--- src/rtl/gb_timer_pkg.sv ---
// Shared definitions for the DIV/TIMA/TMA/TAC timer: register map, clock-select
// and FSM encodings, and the divider-tap selection helper.
package gb_timer_pkg;

    localparam logic [15:0] DIV_ADDR  = 16'hFF04;
    localparam logic [15:0] TIMA_ADDR = 16'hFF05;
    localparam logic [15:0] TMA_ADDR  = 16'hFF06;
    localparam logic [15:0] TAC_ADDR  = 16'hFF07;

    typedef enum logic [1:0] {
        TAC_4096   = 2'b00,
        TAC_262144 = 2'b01,
        TAC_65536  = 2'b10,
        TAC_16384  = 2'b11
    } tac_clk_sel_t;

    typedef enum logic {
        T_IDLE   = 1'b0,
        T_RELOAD = 1'b1
    } timer_state_t;

    // Divider bit whose falling edge clocks TIMA for the given rate.
    function automatic logic tick_bit(input logic [15:0] cnt, input tac_clk_sel_t sel);
        logic b;
        case (sel)
            TAC_4096:   b = cnt[9];
            TAC_262144: b = cnt[3];
            TAC_65536:  b = cnt[5];
            default:    b = cnt[7];
        endcase
        return b;
    endfunction

endpackage

--- src/rtl/gb_timer_tick.sv ---
// Free-running system counter (DIV source) and the TIMA increment strobe,
// taken as the falling edge of the enabled, selected divider tap.
module gb_timer_tick
    import gb_timer_pkg::*;
(
    input  logic       i_clk,
    input  logic       i_rst,
    input  logic       i_div_clr,
    input  logic [2:0] i_tac,
    output logic [7:0] o_div,
    output logic       o_inc_pulse
);

    logic [15:0] r_sys_cnt;
    logic        r_prev_tick;
    logic        w_tick_sig;

    // Gating by TAC enable before edge detection makes DIV clears and TAC
    // writes produce the same spurious increments as the original silicon.
    assign w_tick_sig = i_tac[2] & tick_bit(r_sys_cnt, tac_clk_sel_t'(i_tac[1:0]));

    always_ff @(posedge i_clk) begin
        if (i_rst) begin
            r_sys_cnt   <= 16'h0000;
            r_prev_tick <= 1'b0;
        end else begin
            r_sys_cnt   <= i_div_clr ? 16'h0000 : r_sys_cnt + 16'h0001;
            r_prev_tick <= w_tick_sig;
        end
    end

    assign o_div       = r_sys_cnt[15:8];
    assign o_inc_pulse = r_prev_tick & ~w_tick_sig;

endmodule

--- src/rtl/gb_timer.sv ---
// Memory-mapped DIV/TIMA/TMA/TAC timer with delayed TMA reload and a sticky
// interrupt request.
module gb_timer
    import gb_timer_pkg::*;
#(
    parameter logic [15:0] BASE_ADDR    = DIV_ADDR,
    parameter int          RELOAD_DELAY = 4
) (
    input  logic        clk,
    input  logic        rst,
    input  logic [15:0] addr,
    input  logic [7:0]  wdata,
    input  logic        we,
    output logic [7:0]  rdata,
    output logic        hit,
    output logic        irq_req,
    input  logic        irq_ack
);

    localparam logic [1:0] OFF_DIV  = 2'(DIV_ADDR  - DIV_ADDR);
    localparam logic [1:0] OFF_TIMA = 2'(TIMA_ADDR - DIV_ADDR);
    localparam logic [1:0] OFF_TMA  = 2'(TMA_ADDR  - DIV_ADDR);
    localparam logic [1:0] OFF_TAC  = 2'(TAC_ADDR  - DIV_ADDR);
    localparam logic [1:0] RL_INIT  = 2'(RELOAD_DELAY - 1);

    logic [7:0]   r_tima, r_tma;
    logic [2:0]   r_tac;
    timer_state_t r_state, w_state_nxt;
    logic [1:0]   r_cnt, w_cnt_nxt;
    logic [7:0]   w_tima_nxt;
    logic         r_irq, w_irq_set;

    logic [15:0]  w_off;
    logic [1:0]   w_sel;
    logic         w_wr_div, w_wr_tima, w_wr_tma, w_wr_tac;
    logic [7:0]   w_div;
    logic         w_inc;

    // Offset compare handles a base near the top of the address space.
    assign w_off     = addr - BASE_ADDR;
    assign hit       = (w_off < 16'd4);
    assign w_sel     = w_off[1:0];
    assign w_wr_div  = we & hit & (w_sel == OFF_DIV);
    assign w_wr_tima = we & hit & (w_sel == OFF_TIMA);
    assign w_wr_tma  = we & hit & (w_sel == OFF_TMA);
    assign w_wr_tac  = we & hit & (w_sel == OFF_TAC);

    gb_timer_tick u_tick (
        .i_clk       (clk),
        .i_rst       (rst),
        .i_div_clr   (w_wr_div),
        .i_tac       (r_tac),
        .o_div       (w_div),
        .o_inc_pulse (w_inc)
    );

    always_comb begin
        w_state_nxt = r_state;
        w_cnt_nxt   = r_cnt;
        w_tima_nxt  = r_tima;
        w_irq_set   = 1'b0;
        case (r_state)
            T_IDLE: begin
                if (w_wr_tima) begin
                    w_tima_nxt = wdata;
                end else if (w_inc) begin
                    if (r_tima == 8'hFF) begin
                        w_tima_nxt  = 8'h00;
                        w_state_nxt = T_RELOAD;
                        w_cnt_nxt   = RL_INIT;
                    end else begin
                        w_tima_nxt = r_tima + 8'h01;
                    end
                end
            end
            T_RELOAD: begin
                // Final clock commits the reload; a CPU write to TIMA is lost here.
                if (r_cnt == 2'd0) begin
                    w_tima_nxt  = w_wr_tma ? wdata : r_tma;
                    w_irq_set   = 1'b1;
                    w_state_nxt = T_IDLE;
                end else if (w_wr_tima) begin
                    w_tima_nxt  = wdata;
                    w_cnt_nxt   = 2'd0;
                    w_state_nxt = T_IDLE;
                end else begin
                    w_cnt_nxt = r_cnt - 2'd1;
                end
            end
            default: w_state_nxt = T_IDLE;
        endcase
    end

    always_ff @(posedge clk) begin
        if (rst) begin
            r_tima  <= 8'h00;
            r_tma   <= 8'h00;
            r_tac   <= 3'b000;
            r_state <= T_IDLE;
            r_cnt   <= 2'd0;
            r_irq   <= 1'b0;
        end else begin
            if (w_wr_tma) r_tma <= wdata;
            if (w_wr_tac) r_tac <= wdata[2:0];
            r_tima  <= w_tima_nxt;
            r_state <= w_state_nxt;
            r_cnt   <= w_cnt_nxt;
            if (w_irq_set)    r_irq <= 1'b1;
            else if (irq_ack) r_irq <= 1'b0;
        end
    end

    assign irq_req = r_irq;

    always_comb begin
        rdata = 8'hFF;
        if (hit) begin
            case (w_sel)
                OFF_DIV:  rdata = w_div;
                OFF_TIMA: rdata = r_tima;
                OFF_TMA:  rdata = r_tma;
                default:  rdata = {5'b11111, r_tac};
            endcase
        end
    end

endmodule

--- config.mk ---
export PLATFORM = asap7
export DESIGN_NAME = gb_timer
export DESIGN_NICKNAME = d
export VERILOG_FILES = /design/src/rtl/gb_timer_pkg.sv /design/src/rtl/gb_timer_tick.sv /design/src/rtl/gb_timer.sv
export SDC_FILE = /design/constraint.sdc
export NUM_CORES = 1
export LEC_CHECK = 0
export BUFFER_PORTS_ARGS = -buffer_cell BUFx3_ASAP7_75t_R
export CORE_ASPECT_RATIO = 0.8
export CORE_UTILIZATION = 55
export CORNER = BC
export CTS_CLUSTER_SIZE = 20
export DETAILED_ROUTE_END_ITERATION = 10
export GPL_TIMING_DRIVEN = 0
export PLACE_DENSITY_LB_ADDON = 0.25
export SYNTH_ARGS = -nofsm -noshare
export SYNTH_HDL_FRONTEND = slang
export SYNTH_SLANG_ARGS = --single-unit
export TNS_END_PERCENT = 5
--- constraint.sdc ---
# times in ps, capacitances in fF
create_clock -name clk -period 421 [get_ports clk]
set_clock_uncertainty 10 [all_clocks]
set_input_delay 42.1 -clock clk [delete_from_list [all_inputs] [get_ports clk]]
set_output_delay 42.1 -clock clk [all_outputs]
set_load 2 [all_outputs]
After elaboration in Yosys (flattened, before gate mapping) --
Index checks and enable logic that the tools add are counted.
Storage, ports and cells: bits of input ports 28, bits in latches 0, logic and storage cells 67, output and inout port bits 10, register bits 40, bits in writable memories 0, bits in read-only memories 0, memories 0
Cells by class: bitwise logic cells 9, reduce and logical (&&, ||, !) cells 7, shift operators 0, $lt $le $gt $ge 1, add/subtract/negate cells 4, multiplexer cells 26, eq/ne operators 12, divide/modulo/power cells 0, multiply operators 0
Operators by type and width (number):
- $mux W8 | 7
- $pmux W8 S3 | 1
- $add A16 B1 Y16 const B | 1
- $lt A16 B3 Y1 const B | 1
- $pmux W8 S2 | 1
- $sub A16 B16 Y16 const B | 1
- $mux W2 | 5
- $mux W1 | 9
- $add A8 B1 Y8 const B | 1
- $eq A8 B8 Y1 const B | 1
- $and A1 B1 Y1 | 7
- $eq A2 B2 Y1 const B | 3
- $logic_not A2 Y1 | 3
- $ne A2 B2 Y1 const B | 3
- $eq A2 B1 Y1 const B | 2
- $pmux W2 S2 | 1
- $reduce_and A4 Y1 | 1
- $ne A3 B1 Y1 const B | 1
- $ne A3 B2 Y1 const B | 1
- $pmux W1 S3 | 1
- $ne A2 B1 Y1 const B | 1
- $not A1 Y1 | 2
- $pmux W1 S2 | 1
- $reduce_and A2 Y1 | 1
- other kinds (3) | 3

Logic depth before layout (Yosys ltp) --
Gate-level depths: netlist (run 1).
word-level depth 8, mapped depth 9, depth with buffers taken out 6

Hierarchy --
From an unflattened synthesis (run 1), not the netlist that was laid out.
Second synthesis, totals: cells, all modules 307, area total of the unflattened synthesis 37.354 um2
By module, submodules not included:
- gb_timer | instances 1, area an instance 25.457 um2, cells each 213, seq. area each 6.707 um2
- gb_timer_tick | instances 1, area an instance 11.897 um2, cells each 94, seq. area each 4.957 um2

Worst setup path before layout (run 1) --
Ideal clock, no wire load.
path kind input -> register, start in addr[3], end reg r_tima[5], data arrival time 228.7 ps, required time 395.9 ps, setup slack 167.1 ps, library setup time 15.1 ps, buffers on the path 2, stages 8, cell sequence OR2x2 -> OR5x1 -> OR5x1 -> OA211x2 -> BUFx6f -> BUFx12f -> AOI21x1 -> OA31x2
On the way: word-level cells in the longest chain between the ends 7, elaborated cells between the ends (all ways) 12, classes of those cells 1 x add/sub; 1 x order compare; 2 x eq/ne; 4 x mux; 3 x bitwise; 1 x reduce/logical
Ends and longest elaborated chain:
- start, declared | line gb_timer.sv:11 | input logic [15:0] addr,
- $sub A16 B16 Y16 * | line gb_timer.sv:40 | assign w_off = addr - BASE_ADDR;
- $lt A16 B3 Y1 * | line gb_timer.sv:41 | assign hit = (w_off < 16'd4);
- $and A1 B1 Y1 * | line gb_timer.sv:44, gb_timer.sv:45
- $and A1 B1 Y1 | line gb_timer.sv:45 | assign w_wr_tma = we & hit & (w_sel == OFF_TMA);
- $mux W8
- $mux W8 | line gb_timer.sv:78 | if (r_cnt == 2'd0) begin
- $pmux W8 S2 | line gb_timer.sv:62 | case (r_state)
- end signal, assigned | line gb_timer.sv:105 | r_tima <= w_tima_nxt;
- end, declared | line gb_timer.sv:26 | logic [7:0] r_tima, r_tma;
Every way passes the cells marked *; elsewhere a longest branch is shown, timed or not. A chain may end at the register's enable or synchronous reset.

Worst setup path after layout (run 1) --
start reg u_tick.r_sys_cnt[3], end reg u_tick.r_sys_cnt[15]
On the way: word-level cells in the longest chain between the ends 1
Ends and longest elaborated chain:
- start, declared | line gb_timer_tick.sv:14 | logic [15:0] r_sys_cnt;
- start signal, assigned | line gb_timer_tick.sv:27 | r_sys_cnt <= i_div_clr ? 16'h0000 : r_sys_cnt + 16'h0001;
- $add A16 B1 Y16 | line gb_timer_tick.sv:27
No other way between the ends.

==> results of run 1 <==
-- state kept, by name (all words and copies together) (netlist names) --
name / flops
r_state: 1
r_tma: 8
r_cnt: 2
u_tick.r_prev_tick: 1
r_tac: 3
r_tima: 8
u_tick.r_sys_cnt: 16
irq_req: 1
-- tightest hold or removal path, cell delays in order --
cell and delay, ps:
BUFx3_ASAP7_75t_R 9, NOR2x1_ASAP7_75t_R 5, OA21x2_ASAP7_75t_R 15
-- Yosys cell counts (all sizes together), types with 5 or more instances --
cell,n,area share
AO22,5,0.018
OR3,8,0.019
AND3,27,0.065
XOR2,7,0.031
OA31,8,0.048
OR4,6,0.017
OR5,8,0.026
INV,26,0.031
DFFHQN,40,0.32
OR2,10,0.024
OA211,28,0.090
NAND2,37,0.089
BUF,16,0.046
AOI21,11,0.035
AND2,16,0.039
AO21,18,0.043
-- metrics by stage --
step	total power [uW]	hold slack, ps	setup slack, ps	util	cell area (um2)
finish	248	8.98	169	0.655	41.5
global route	254	8.26	164	0.655	41.5
detailed placement	180	36.3	144	0.646	40.9
global placement	179	35.0	145	0.646	40.9
floorplan	167	33.7	167	-	36.2
CTS	248	9.19	172	0.655	41.5
-- routing by layer --
metal	vias to the layer above	part of all wire
M6	0	0
M2	1434	0.44
M7	-	0
M1	1104	-
M4	15	0.090
M5	0	0.015
M3	149	0.45
-- cell type report --
cell class | instances | area [um2] | area share
sequential | 40 | 11.7 | 0.281
inverter | 26 | 1.14 | 0.0274
multi-input combinational | 205 | 21.7 | 0.524
buffer | 16 | 1.68 | 0.0404
tap | 52 | 1.52 | 0.0365
timing repair buffer | 36 | 3.15 | 0.0759
clock buffer | 8 | 0.627 | 0.0151
-- power by group --
group	total (uW)	internal (uW)	switching [uW]
clock network	74.4	27.8	46.7
logic	29.4	15.8	13.5
registers	145	143	1.21
-- layout by cell type (no fill, tap or decap), drive strengths merged, types with 2 or more instances in the layout --
cell type,netlist,final
BUF,16,60
DFFHQN,40,40
NAND2,37,37
OA211,28,28
AND3,27,27
INV,26,26
AO21,18,18
AND2,16,16
AOI21,11,11
OR2,10,10
OR5,8,8
OR3,8,8
OA31,8,8
XOR2,7,7
OR4,6,6
AO22,5,5
NOR2,3,3
OA21,3,3
OAI21,3,3
AND4,2,2
-- worst max path at each step --
stage	from	to	slack [ps]	cells after the start
final	u_tick.r_sys_cnt[3]	u_tick.r_sys_cnt[15]	169	6
after global routing	u_tick.r_sys_cnt[3]	u_tick.r_sys_cnt[15]	164	6
after CTS	u_tick.r_sys_cnt[3]	u_tick.r_sys_cnt[15]	172	6
after detailed placement	addr[3]	r_tima[5]	144	9
after global placement	addr[3]	r_tima[6]	145	9
after floorplan	addr[3]	r_tima[5]	167	8
-- cell families after synthesis --
group,after synthesis,share of synthesized area
AO/OA/AOI/OAI,78,0.264
XOR/XNOR,8,0.0354
AND/OR/NAND/NOR,119,0.300
buffers and inverters,42,0.0777
flip-flops,40,0.322
==> flow_summary_export.csv, run 1 <==
group,metric,value,unit
run_status,status,"completed",
power_and_ir_drop,pwr_density_cell,5980,mW/mm2
synth,ys_async_sr_fraction,0,
placement,dpl.hpwl,539,um
worst_setup_path,required,442,ps
global_route,grt.m4_usage,0.0298,
clock_tree,clock_tree_from_tritoncts,"built",
layout,fill_cells,378,
synth,synth-warning-count,1,
sta,timing_max_transition_violations_final,0,
route,wirelength_m2,292,um
sta,worstMarginPinSlew,49.5,ps
synth,synthesis.instances,287,
sta,fin_setup_tns,0,ps
sta,grt_setup_unrepaired,"no",
layout,layout.cells.non_filler,383,
hold_path,holdPathStages,3,
clock_tree,ctsLongestPathBuffers,2,
route,post-route-drc-count,0,
power_and_ir_drop,leakagePower,0.0290,uW
worst_setup_path,cp_cell_sequence,"OR5x1 -> OR4x1 -> OR4x1 -> OR2x2 -> XOR2x2 -> AND2x2",
global_route,global_route.peak_usage_layer,"M2",
clock_tree,clk_sinks,40,
route,m3RoutedLength,304,um
route,drt_pass1_iterations,4,
worst_setup_path,setup.worst_path.end_class,"flip-flop",
worst_setup_path,critical_path.most_common_cell,"OR4x1_ASAP7_75t_R",
floorplan,fp.dieH,9.26,um
global_route,grt_pass1_vias,2569,
worst_setup_path,crit_path_max_fanout,5,
worst_setup_path,type_of_origin_of_the_critical_path,"flip-flop",
floorplan,die_width,11.1,um
placement,numPortBuffers,36,
clock_tree,cts_hold_buf,0,
clock_tree,cts_resized,0,
global_route,gr_usage_total,0.0817,
worst_setup_path,crit_slowest_cell,"DFFHQNx1_ASAP7_75t_R",
clock_tree,clkTransAtPathRegs,26,ps
layout,insertedDiodeCount,0,
global_route,globalRoutem2Util,0.197,
route,first_iter_violations,102,
worst_setup_path,worst-r2r-cell-count,6,
worst_setup_path,start_of_the_worst_register_to_register_path,"u_tick.r_sys_cnt[3]",
global_route,global_route.overflow_total,0,
placement,placed_cells,375,
synth,yosys_register_bits,40,
hold_path,worstHoldPathType,"input port to flip-flop",
layout,finish.net_count,358,
clock_tree,later_pin_clock_latency_in_the_skew_report,40,ps
clock_tree,post_cts.repair.setup_buffers,0,
clock_tree,htree_levels,2,
floorplan,placement_rows,26,
layout,synthToLayoutAreaGrowth,14.6,%
route,routedWlPerCell,1.75,um
sta,period_share,0.598,
route,vias_per_cell,7.05,
route,wl_m4,60,um
worst_setup_path,crit_type,"flip-flop to flip-flop",
sta,layout_min_cycle_time,252,ps
sta,final-hold-violation-count,0,
floorplan,io_pins,38,
synth,syn_nets,315,
global_route,wire_length_of_the_first_global_routing_pass,1.10,mm
synth,syn-cell-area,36.2,um2
route,finalWirelength,669,um
worst_setup_path,path_buf_inv,0,
hold_path,worst_hold_startpoint,"irq_ack",
clock_tree,tritoncts.num_buffers,5,
synth,synth_seq_area_share,0.322,
floorplan,die_area,102,um2
global_route,grt_util_m3,0.156,
worst_setup_path,critPathArrivalTime,273,ps
synth,postSynthAreaPerCell,0.126,um2
layout,post_route_cells_drive_above_1_share,0.408,
floorplan,floorplan.core_area,63.3,um2
power_and_ir_drop,ir_worst_vdd,1910,uV
job,cap_viol_max_count,0,
placement,gp_routability_congestion,0.554,
sta,clock.fmax,3970,MHz
sta,timing.final.setup_violations,0,
clock_tree,cts-root-buf,"BUFx2_ASAP7_75t_R",
floorplan,initial_core_util,0.572,
route,dr_total_vias,2702,
hold_path,timing.hold.worst_endpoint,"irq_req",
global_route,grt_max_degree,12,
worst_setup_path,critical_path.max_stage_delay,49,ps
route,drtAntennaViolNets,0,
synth,synth.distinct_cells,29,
synth,dominantRegCellSynth,"DFFHQNx1_ASAP7_75t_R",
worst_setup_path,reg_to_reg_slack_setup,169,ps
sta,max-slew-margin-rel,0.845,
worst_setup_path,worst_r2r_endpoint,"u_tick.r_sys_cnt[15]",
worst_setup_path,worst_path_dominant_cell_family,"simple AND/OR/NAND/NOR gates",
(Power assumes the default switching activity.)
==> run 2: changes to the inputs <==
--- a/config.mk
+++ b/config.mk
@@ -7,7 +7,7 @@
 export LEC_CHECK = 0
 export BUFFER_PORTS_ARGS = -buffer_cell BUFx3_ASAP7_75t_R
 export CORE_ASPECT_RATIO = 0.8
-export CORE_UTILIZATION = 55
+export CORE_UTILIZATION = 52
 export CORNER = BC
 export CTS_CLUSTER_SIZE = 20
 export DETAILED_ROUTE_END_ITERATION = 10
==> constraint.sdc (replaced) <==
# times in ps, capacitances in fF
create_clock -name clk -period 210 [get_ports clk]
set_clock_uncertainty 10 [all_clocks]
set_input_delay 21 -clock clk [delete_from_list [all_inputs] [get_ports clk]]
set_output_delay 21 -clock clk [all_outputs]
set_load 2 [all_outputs]
==> run 2 against run 1 <==
Worst setup slack got worse by 170 ps; largest cell class unchanged; wire length increased by 9.1%; sequential cell count did not move; design area rose by 6.9%; critical path type unchanged; core utilization about the same; via count up 6.6%; critical endpoint unchanged; clock power is 96% higher; the run now ends with setup timing unresolved; count of clock-buffer cells in the layout decreased by 3; worst hold slack got worse by 7.2 ps; global-route usage grew 0.39 points.
==> flow_summary_export.csv, run 2 (synthesis results as in run 1) <==
group,metric,value,unit
worst_setup_path,crit_slowest_cell,"DFFHQNx1_ASAP7_75t_R",
sta,max-slew-margin-rel,0.837,
route,drt_pass1_iterations,3,
route,routedWlPerCell,1.74,um
worst_setup_path,crit_path_max_fanout,2,
placement,numPortBuffers,36,
floorplan,io_pins,38,
worst_setup_path,crit_type,"flip-flop to flip-flop",
global_route,grt_max_degree,14,
route,m3RoutedLength,341,um
sta,fin_setup_tns,-11.9,ps
global_route,grt_pass1_vias,2667,
placement,place_worst_setup_slack,-48.0,ps
worst_setup_path,required,233,ps
sta,whs,1.79,ps
sta,final-hold-violation-count,0,
route,first_iter_violations,44,
clock_tree,tritoncts.num_buffers,5,
layout,seqCellArea,11.7,um2
sta,timing_max_transition_violations_final,0,
clock_tree,ctsLongestPathBuffers,2,
clock_tree,later_pin_clock_latency_in_the_skew_report,42,ps
power_and_ir_drop,pwr_density_cell,11400,mW/mm2
global_route,global_route.overflow_total,0,
layout,layout_commonest_cell,"BUFx3_ASAP7_75t_R",
worst_setup_path,critical_path.max_stage_delay,43,ps
power_and_ir_drop,ir_worst_vdd,3760,uV
floorplan,die_area,107,um2
route,post-route-drc-count,0,
route,finalWirelength,730,um
worst_setup_path,worst_path_dominant_cell_family,"simple AND/OR/NAND/NOR gates",
sta,worstMarginPinSlew,52.2,ps
sta,layout_min_cycle_time,214,ps
sta,timing.final.setup_violations,5,
route,vias_per_cell,6.88,
clock_tree,htree_levels,2,
layout,multi_input_area,21.7,um2
layout,finish.net_count,392,
floorplan,placement_rows,27,
sta,period_share,1.02,
layout,layout_top_registers,"u_tick.r_sys_cnt x16, r_tima x8, r_tma x8",
route,dr_total_vias,2881,
layout,most_used_cells_in_the_layout_excluding_fill_and_tap_cells,"BUFx3_ASAP7_75t_R (56), NAND2x1_ASAP7_75t_R (37), DFFHQNx1_ASAP7_75t_R (37)",
floorplan,floorplan.core_area,67.7,um2
sta,post-route-worst-setup-slack,-4.07,ps
floorplan,initial_core_util,0.535,
worst_setup_path,path_buf_inv,0,
floorplan,die_width,11.3,um
clock_tree,clock_tree_from_tritoncts,"built",
job,cap_viol_max_count,0,
layout,largest_register_ffs,16,
run_status,status,"finished, violations left",
placement,gp_routability_congestion,0.547,
layout,post_route_cells_drive_above_1_share,0.477,
power_and_ir_drop,power_total,504,uW
floorplan,fp.dieH,9.46,um
layout,fill_cells,387,
hold_path,worstHoldPathType,"input port to flip-flop",
worst_setup_path,cp_cell_sequence,"OR5x1 -> OR4x1 -> OR4x1 -> OR2x2 -> XOR2x2 -> AND2x2",
worst_setup_path,critical_path.most_common_cell,"OR4x1_ASAP7_75t_R",
sta,grt_setup_unrepaired,"yes",
layout,registers.top_by_ff_count,"u_tick.r_sys_cnt",
run_status,violations,"setup timing",
route,drtAntennaViolNets,0,
placement,dpl.hpwl,542,um
power_and_ir_drop,leakagePower,0.0326,uW
route,wl_m4,79,um
clock_tree,cts-root-buf,"BUFx2_ASAP7_75t_R",
clock_tree,clk_sinks,40,
global_route,gr_usage_total,0.0857,
layout,synthToLayoutAreaGrowth,22.5,%
worst_setup_path,critPathArrivalTime,237,ps
global_route,wire_length_of_the_first_global_routing_pass,1.16,mm
worst_setup_path,type_of_origin_of_the_critical_path,"flip-flop",
route,wirelength_m2,300,um
worst_setup_path,setup.worst_path.end_class,"flip-flop",
clock_tree,clkTransAtPathRegs,29,ps
sta,clock.fmax,4670,MHz
layout,insertedDiodeCount,0,
-- run 2: final cells by class --
| type | instances | share of cell area |
|---|---|---|
| multi-input cells | 205 | 0.490 |
| flip-flops and latches | 40 | 0.264 |
| repair buffers | 71 | 0.136 |
| well taps | 54 | 0.0355 |
| plain buffers | 15 | 0.0352 |
| inverters | 26 | 0.0260 |
| clock buffers | 5 | 0.00822 |
| clock inverters | 3 | 0.00493 |
-- run 2: tightest hold or removal path, cell delays in order --
cell and delay [ps]:
BUFx2_ASAP7_75t_R 10, BUFx3_ASAP7_75t_R 12, OA211x2_ASAP7_75t_R 21
-- run 2: path summary, 6_finish.rpt --
check                           start                    to  slack, ps  cells past startpoint
setup / recovery  u_tick.r_sys_cnt[3]  u_tick.r_sys_cnt[15]         -4                      6
hold / removal               wdata[3]              r_tma[3]          2                      3
setup reg to reg  u_tick.r_sys_cnt[3]  u_tick.r_sys_cnt[15]         -4                      6
hold reg to reg   u_tick.r_sys_cnt[6]   u_tick.r_sys_cnt[6]         39                      2
-- run 2: layer usage --
| layer | global-route usage | share of wire |
|---|---|---|
| M2 | 0.200 | 0.41 |
| M3 | 0.165 | 0.47 |
| M4 | 0.0330 | 0.11 |
| M5 | 0.0184 | 0.012 |
| M6 | 0 | 0 |
| M7 | 0 | 0 |
-- run 2: what timing repair did --
item,in CTS,in global routing
resized for setup,5,2
pin swaps,10,5
hold buffers,13,3
endpoints found under the setup margin,12,13
hold endpoints to repair,14,3
cloned,0,0
setup buffers,17,2
-- run 2: metrics by stage --
stage | cell area (um2) | std cells | util
after global placement | 40.9 | 377 | 0.604
after detailed placement | 40.9 | 377 | 0.604
final | 44.4 | 419 | 0.655
after global routing | 44.4 | 419 | 0.655
after CTS | 44.1 | 415 | 0.651
after floorplan | 36.2 | 287 | -
-- run 2: where the power goes --
part | switching (uW) | internal (uW) | leakage (uW)
combinational | 31.3 | 38.9 | 0.0255
sequential | 0.932 | 288 | 0.00672
clock | 105 | 40.6 | 0.000364
==> run 3: changes to the inputs <==
--- a/config.mk
+++ b/config.mk
@@ -7,8 +7,9 @@
 export LEC_CHECK = 0
 export BUFFER_PORTS_ARGS = -buffer_cell BUFx3_ASAP7_75t_R
 export CORE_ASPECT_RATIO = 0.8
-export CORE_UTILIZATION = 52
+export CORE_UTILIZATION = 54
 export CORNER = BC
+export CTS_BUF_LIST = BUFx8_ASAP7_75t_R
 export CTS_CLUSTER_SIZE = 20
 export DETAILED_ROUTE_END_ITERATION = 10
 export GPL_TIMING_DRIVEN = 0
==> run 3 against run 2 <==
Final cell count is 0.48% lower; global-route usage increased by 0.095 points; combinational power decreased by 3%; worst hold slack gained 3.8 ps; clock power rose by 57%; count of clock-buffer cells in the layout increased by 1; the flow still finishes with violations (setup timing); core utilization grew 4.7 points; wire length increased by 0.55%; design area increased by 1.4%; via count increased by 1.1%; non-clock buffer count is the same.
==> flow_summary_export.csv, run 3 (synthesis results as in run 1) <==
group,metric,value,unit
run_status,violations,"setup timing",
clock_tree,clk_sinks,40,
placement,gp_routability_congestion,0.546,
layout,layout_commonest_cell,"BUFx3_ASAP7_75t_R",
clock_tree,tritoncts.num_buffers,5,
worst_setup_path,type_of_origin_of_the_critical_path,"flip-flop",
sta,timing_max_transition_violations_final,0,
floorplan,placement_rows,26,
power_and_ir_drop,seqPwrFrac,0.495,
power_and_ir_drop,power_frac_comb,0.116,
clock_tree,clkTransAtPathRegs,12,ps
worst_setup_path,setup.worst_path.end_class,"flip-flop",
route,vias_per_cell,6.98,
route,drt_pass1_iterations,4,
layout,largest_register_ffs,16,
worst_setup_path,required,229,ps
sta,clock.fmax,4660,MHz
power_and_ir_drop,power_spent_charging_and_discharging_nets,129,uW
power_and_ir_drop,ir_worst_vdd,4600,uV
placement,dpl.hpwl,544,um
clock_tree,clock_tree_from_tritoncts,"built",
global_route,gr_usage_total,0.0866,
clock_tree,ctsLongestPathBuffers,2,
clock_tree,cts-root-buf,"BUFx8_ASAP7_75t_R",
global_route,grt_pass1_vias,2647,
floorplan,io_pins,38,
sta,max-slew-margin-rel,0.839,
sta,timing.final.setup_violations,5,
hold_path,worstHoldPathType,"input port to flip-flop",
run_status,status,"finished, violations left",
route,drtAntennaViolNets,0,
layout,seqCellArea,11.7,um2
route,routedWlPerCell,1.76,um
layout,registers.top_by_ff_count,"u_tick.r_sys_cnt",
global_route,global_route.overflow_total,0,
floorplan,die_width,11.2,um
layout,insertedDiodeCount,0,
sta,worstMarginPinSlew,51.4,ps
route,dr_total_vias,2912,
global_route,grt_max_degree,12,
power_and_ir_drop,power.clock.fraction,0.389,
sta,grt_setup_unrepaired,"yes",
floorplan,die_area,104,um2
worst_setup_path,worst-r2r-cell-count,7,
sta,final-hold-violation-count,0,
global_route,wire_length_of_the_first_global_routing_pass,1.18,mm
job,cap_viol_max_count,0,
layout,synthToLayoutAreaGrowth,24.3,%
sta,post-route-worst-setup-slack,-4.51,ps
layout,finish.net_count,392,
layout,post_route_cells_drive_above_1_share,0.471,
floorplan,initial_core_util,0.565,
placement,numPortBuffers,36,
layout,multi_input_area,21.7,um2
worst_setup_path,crit_path_max_fanout,4,
route,finalWirelength,734,um
power_and_ir_drop,pwr_density_cell,13100,mW/mm2
layout,postLayoutCoreUtil,0.702,
worst_setup_path,critPathArrivalTime,233,ps
power_and_ir_drop,power_switching_share,0.220,
sta,layout_min_cycle_time,215,ps
clock_tree,later_pin_clock_latency_in_the_skew_report,36,ps
power_and_ir_drop,power_total,588,uW
layout,most_used_cells_in_the_layout_excluding_fill_and_tap_cells,"BUFx3_ASAP7_75t_R (61), NAND2x1_ASAP7_75t_R (37), DFFHQNx1_ASAP7_75t_R (37)",
floorplan,floorplan.core_area,64.1,um2
layout,fill_cells,362,
hold_path,holdPathStages,4,
clock_tree,htree_levels,2,
route,first_iter_violations,130,
power_and_ir_drop,leakagePower,0.0339,uW
route,post-route-drc-count,0,
sta,period_share,1.02,
layout,layout_top_registers,"u_tick.r_sys_cnt x16, r_tima x8, r_tma x8",
floorplan,fp.dieH,9.32,um
worst_setup_path,crit_type,"flip-flop to flip-flop",
power_and_ir_drop,intPower,459,uW
run 3: through the flow:
step / area (um2) / hold WS [ps] / setup TNS [ps] / setup WS, ps / instances
global route: 45.0 / 5.95 / -36.0 / -7.64 / 417
floorplan: 36.2 / 19.9 / -135 / -31.2 / 287
global placement: 40.9 / 32.1 / -383 / -45.4 / 375
finish: 45.0 / 5.56 / -10.2 / -4.51 / 417
CTS: 44.0 / 5.14 / -11.1 / -3.73 / 407
detailed placement: 40.9 / 32.2 / -389 / -45.7 / 375
run 3: what timing repair did:
action                     4_1_cts  5_1_grt
gates resized for setup          6        3
pin swaps                        7        7
setup buffers                   14       10
hold endpoints to repair        14        0
setup endpoints to repair        7        6
hold buffers                    10        0
run 3: worst paths after layout:
check,startpoint,slack [ps],end
setup / recovery,u_tick.r_sys_cnt[3],-5,u_tick.r_sys_cnt[10]
hold / removal,irq_ack,6,irq_req
setup reg to reg,u_tick.r_sys_cnt[3],-5,u_tick.r_sys_cnt[10]
hold reg to reg,u_tick.r_sys_cnt[6],38,u_tick.r_sys_cnt[6]
run 3: cell type report:
class,instances,area share
Buffer,16,0.0379
Clock buffer,6,0.0233
Clock inverter,2,0.00194
Inverter,26,0.0256
Multi-Input combinational cell,205,0.483
Sequential cell,40,0.260
Tap cell,52,0.0337
Timing Repair Buffer,70,0.134
run 3: power groups by stage:
stage	sequential [uW]	combinational [uW]	clock, uW
after detailed placement	301	58.8	0
final	291	68.3	229
after global placement	301	58.4	0
after CTS	291	67.4	230
after global routing	291	71.0	238
after floorplan	301	34.5	0
run 3: worst max-delay path: stages, from the launching register on:
cell and delay, ps:
DFFHQNx1_ASAP7_75t_R 38, OR5x1_ASAP7_75t_R 38, BUFx3_ASAP7_75t_R 18, OR3x1_ASAP7_75t_R 28
OR3x1_ASAP7_75t_R 27, OR2x2_ASAP7_75t_R 20, NAND2x1_ASAP7_75t_R 8, AND3x1_ASAP7_75t_R 18
run 3: per-layer routing:
| layer | wire, um | vias to the layer above | share of wire | track usage |
|---|---|---|---|---|
| M5 | 10 | 0 | 0.014 | 0.0171 |
| M4 | 80 | 16 | 0.11 | 0.0323 |
| M7 | 0 | - | 0 | 0 |
| M6 | 0 | 0 | 0 | 0 |
| M2 | 298 | 1552 | 0.41 | 0.210 |
| M3 | 346 | 172 | 0.47 | 0.163 |
| M1 | - | 1172 | - | - |
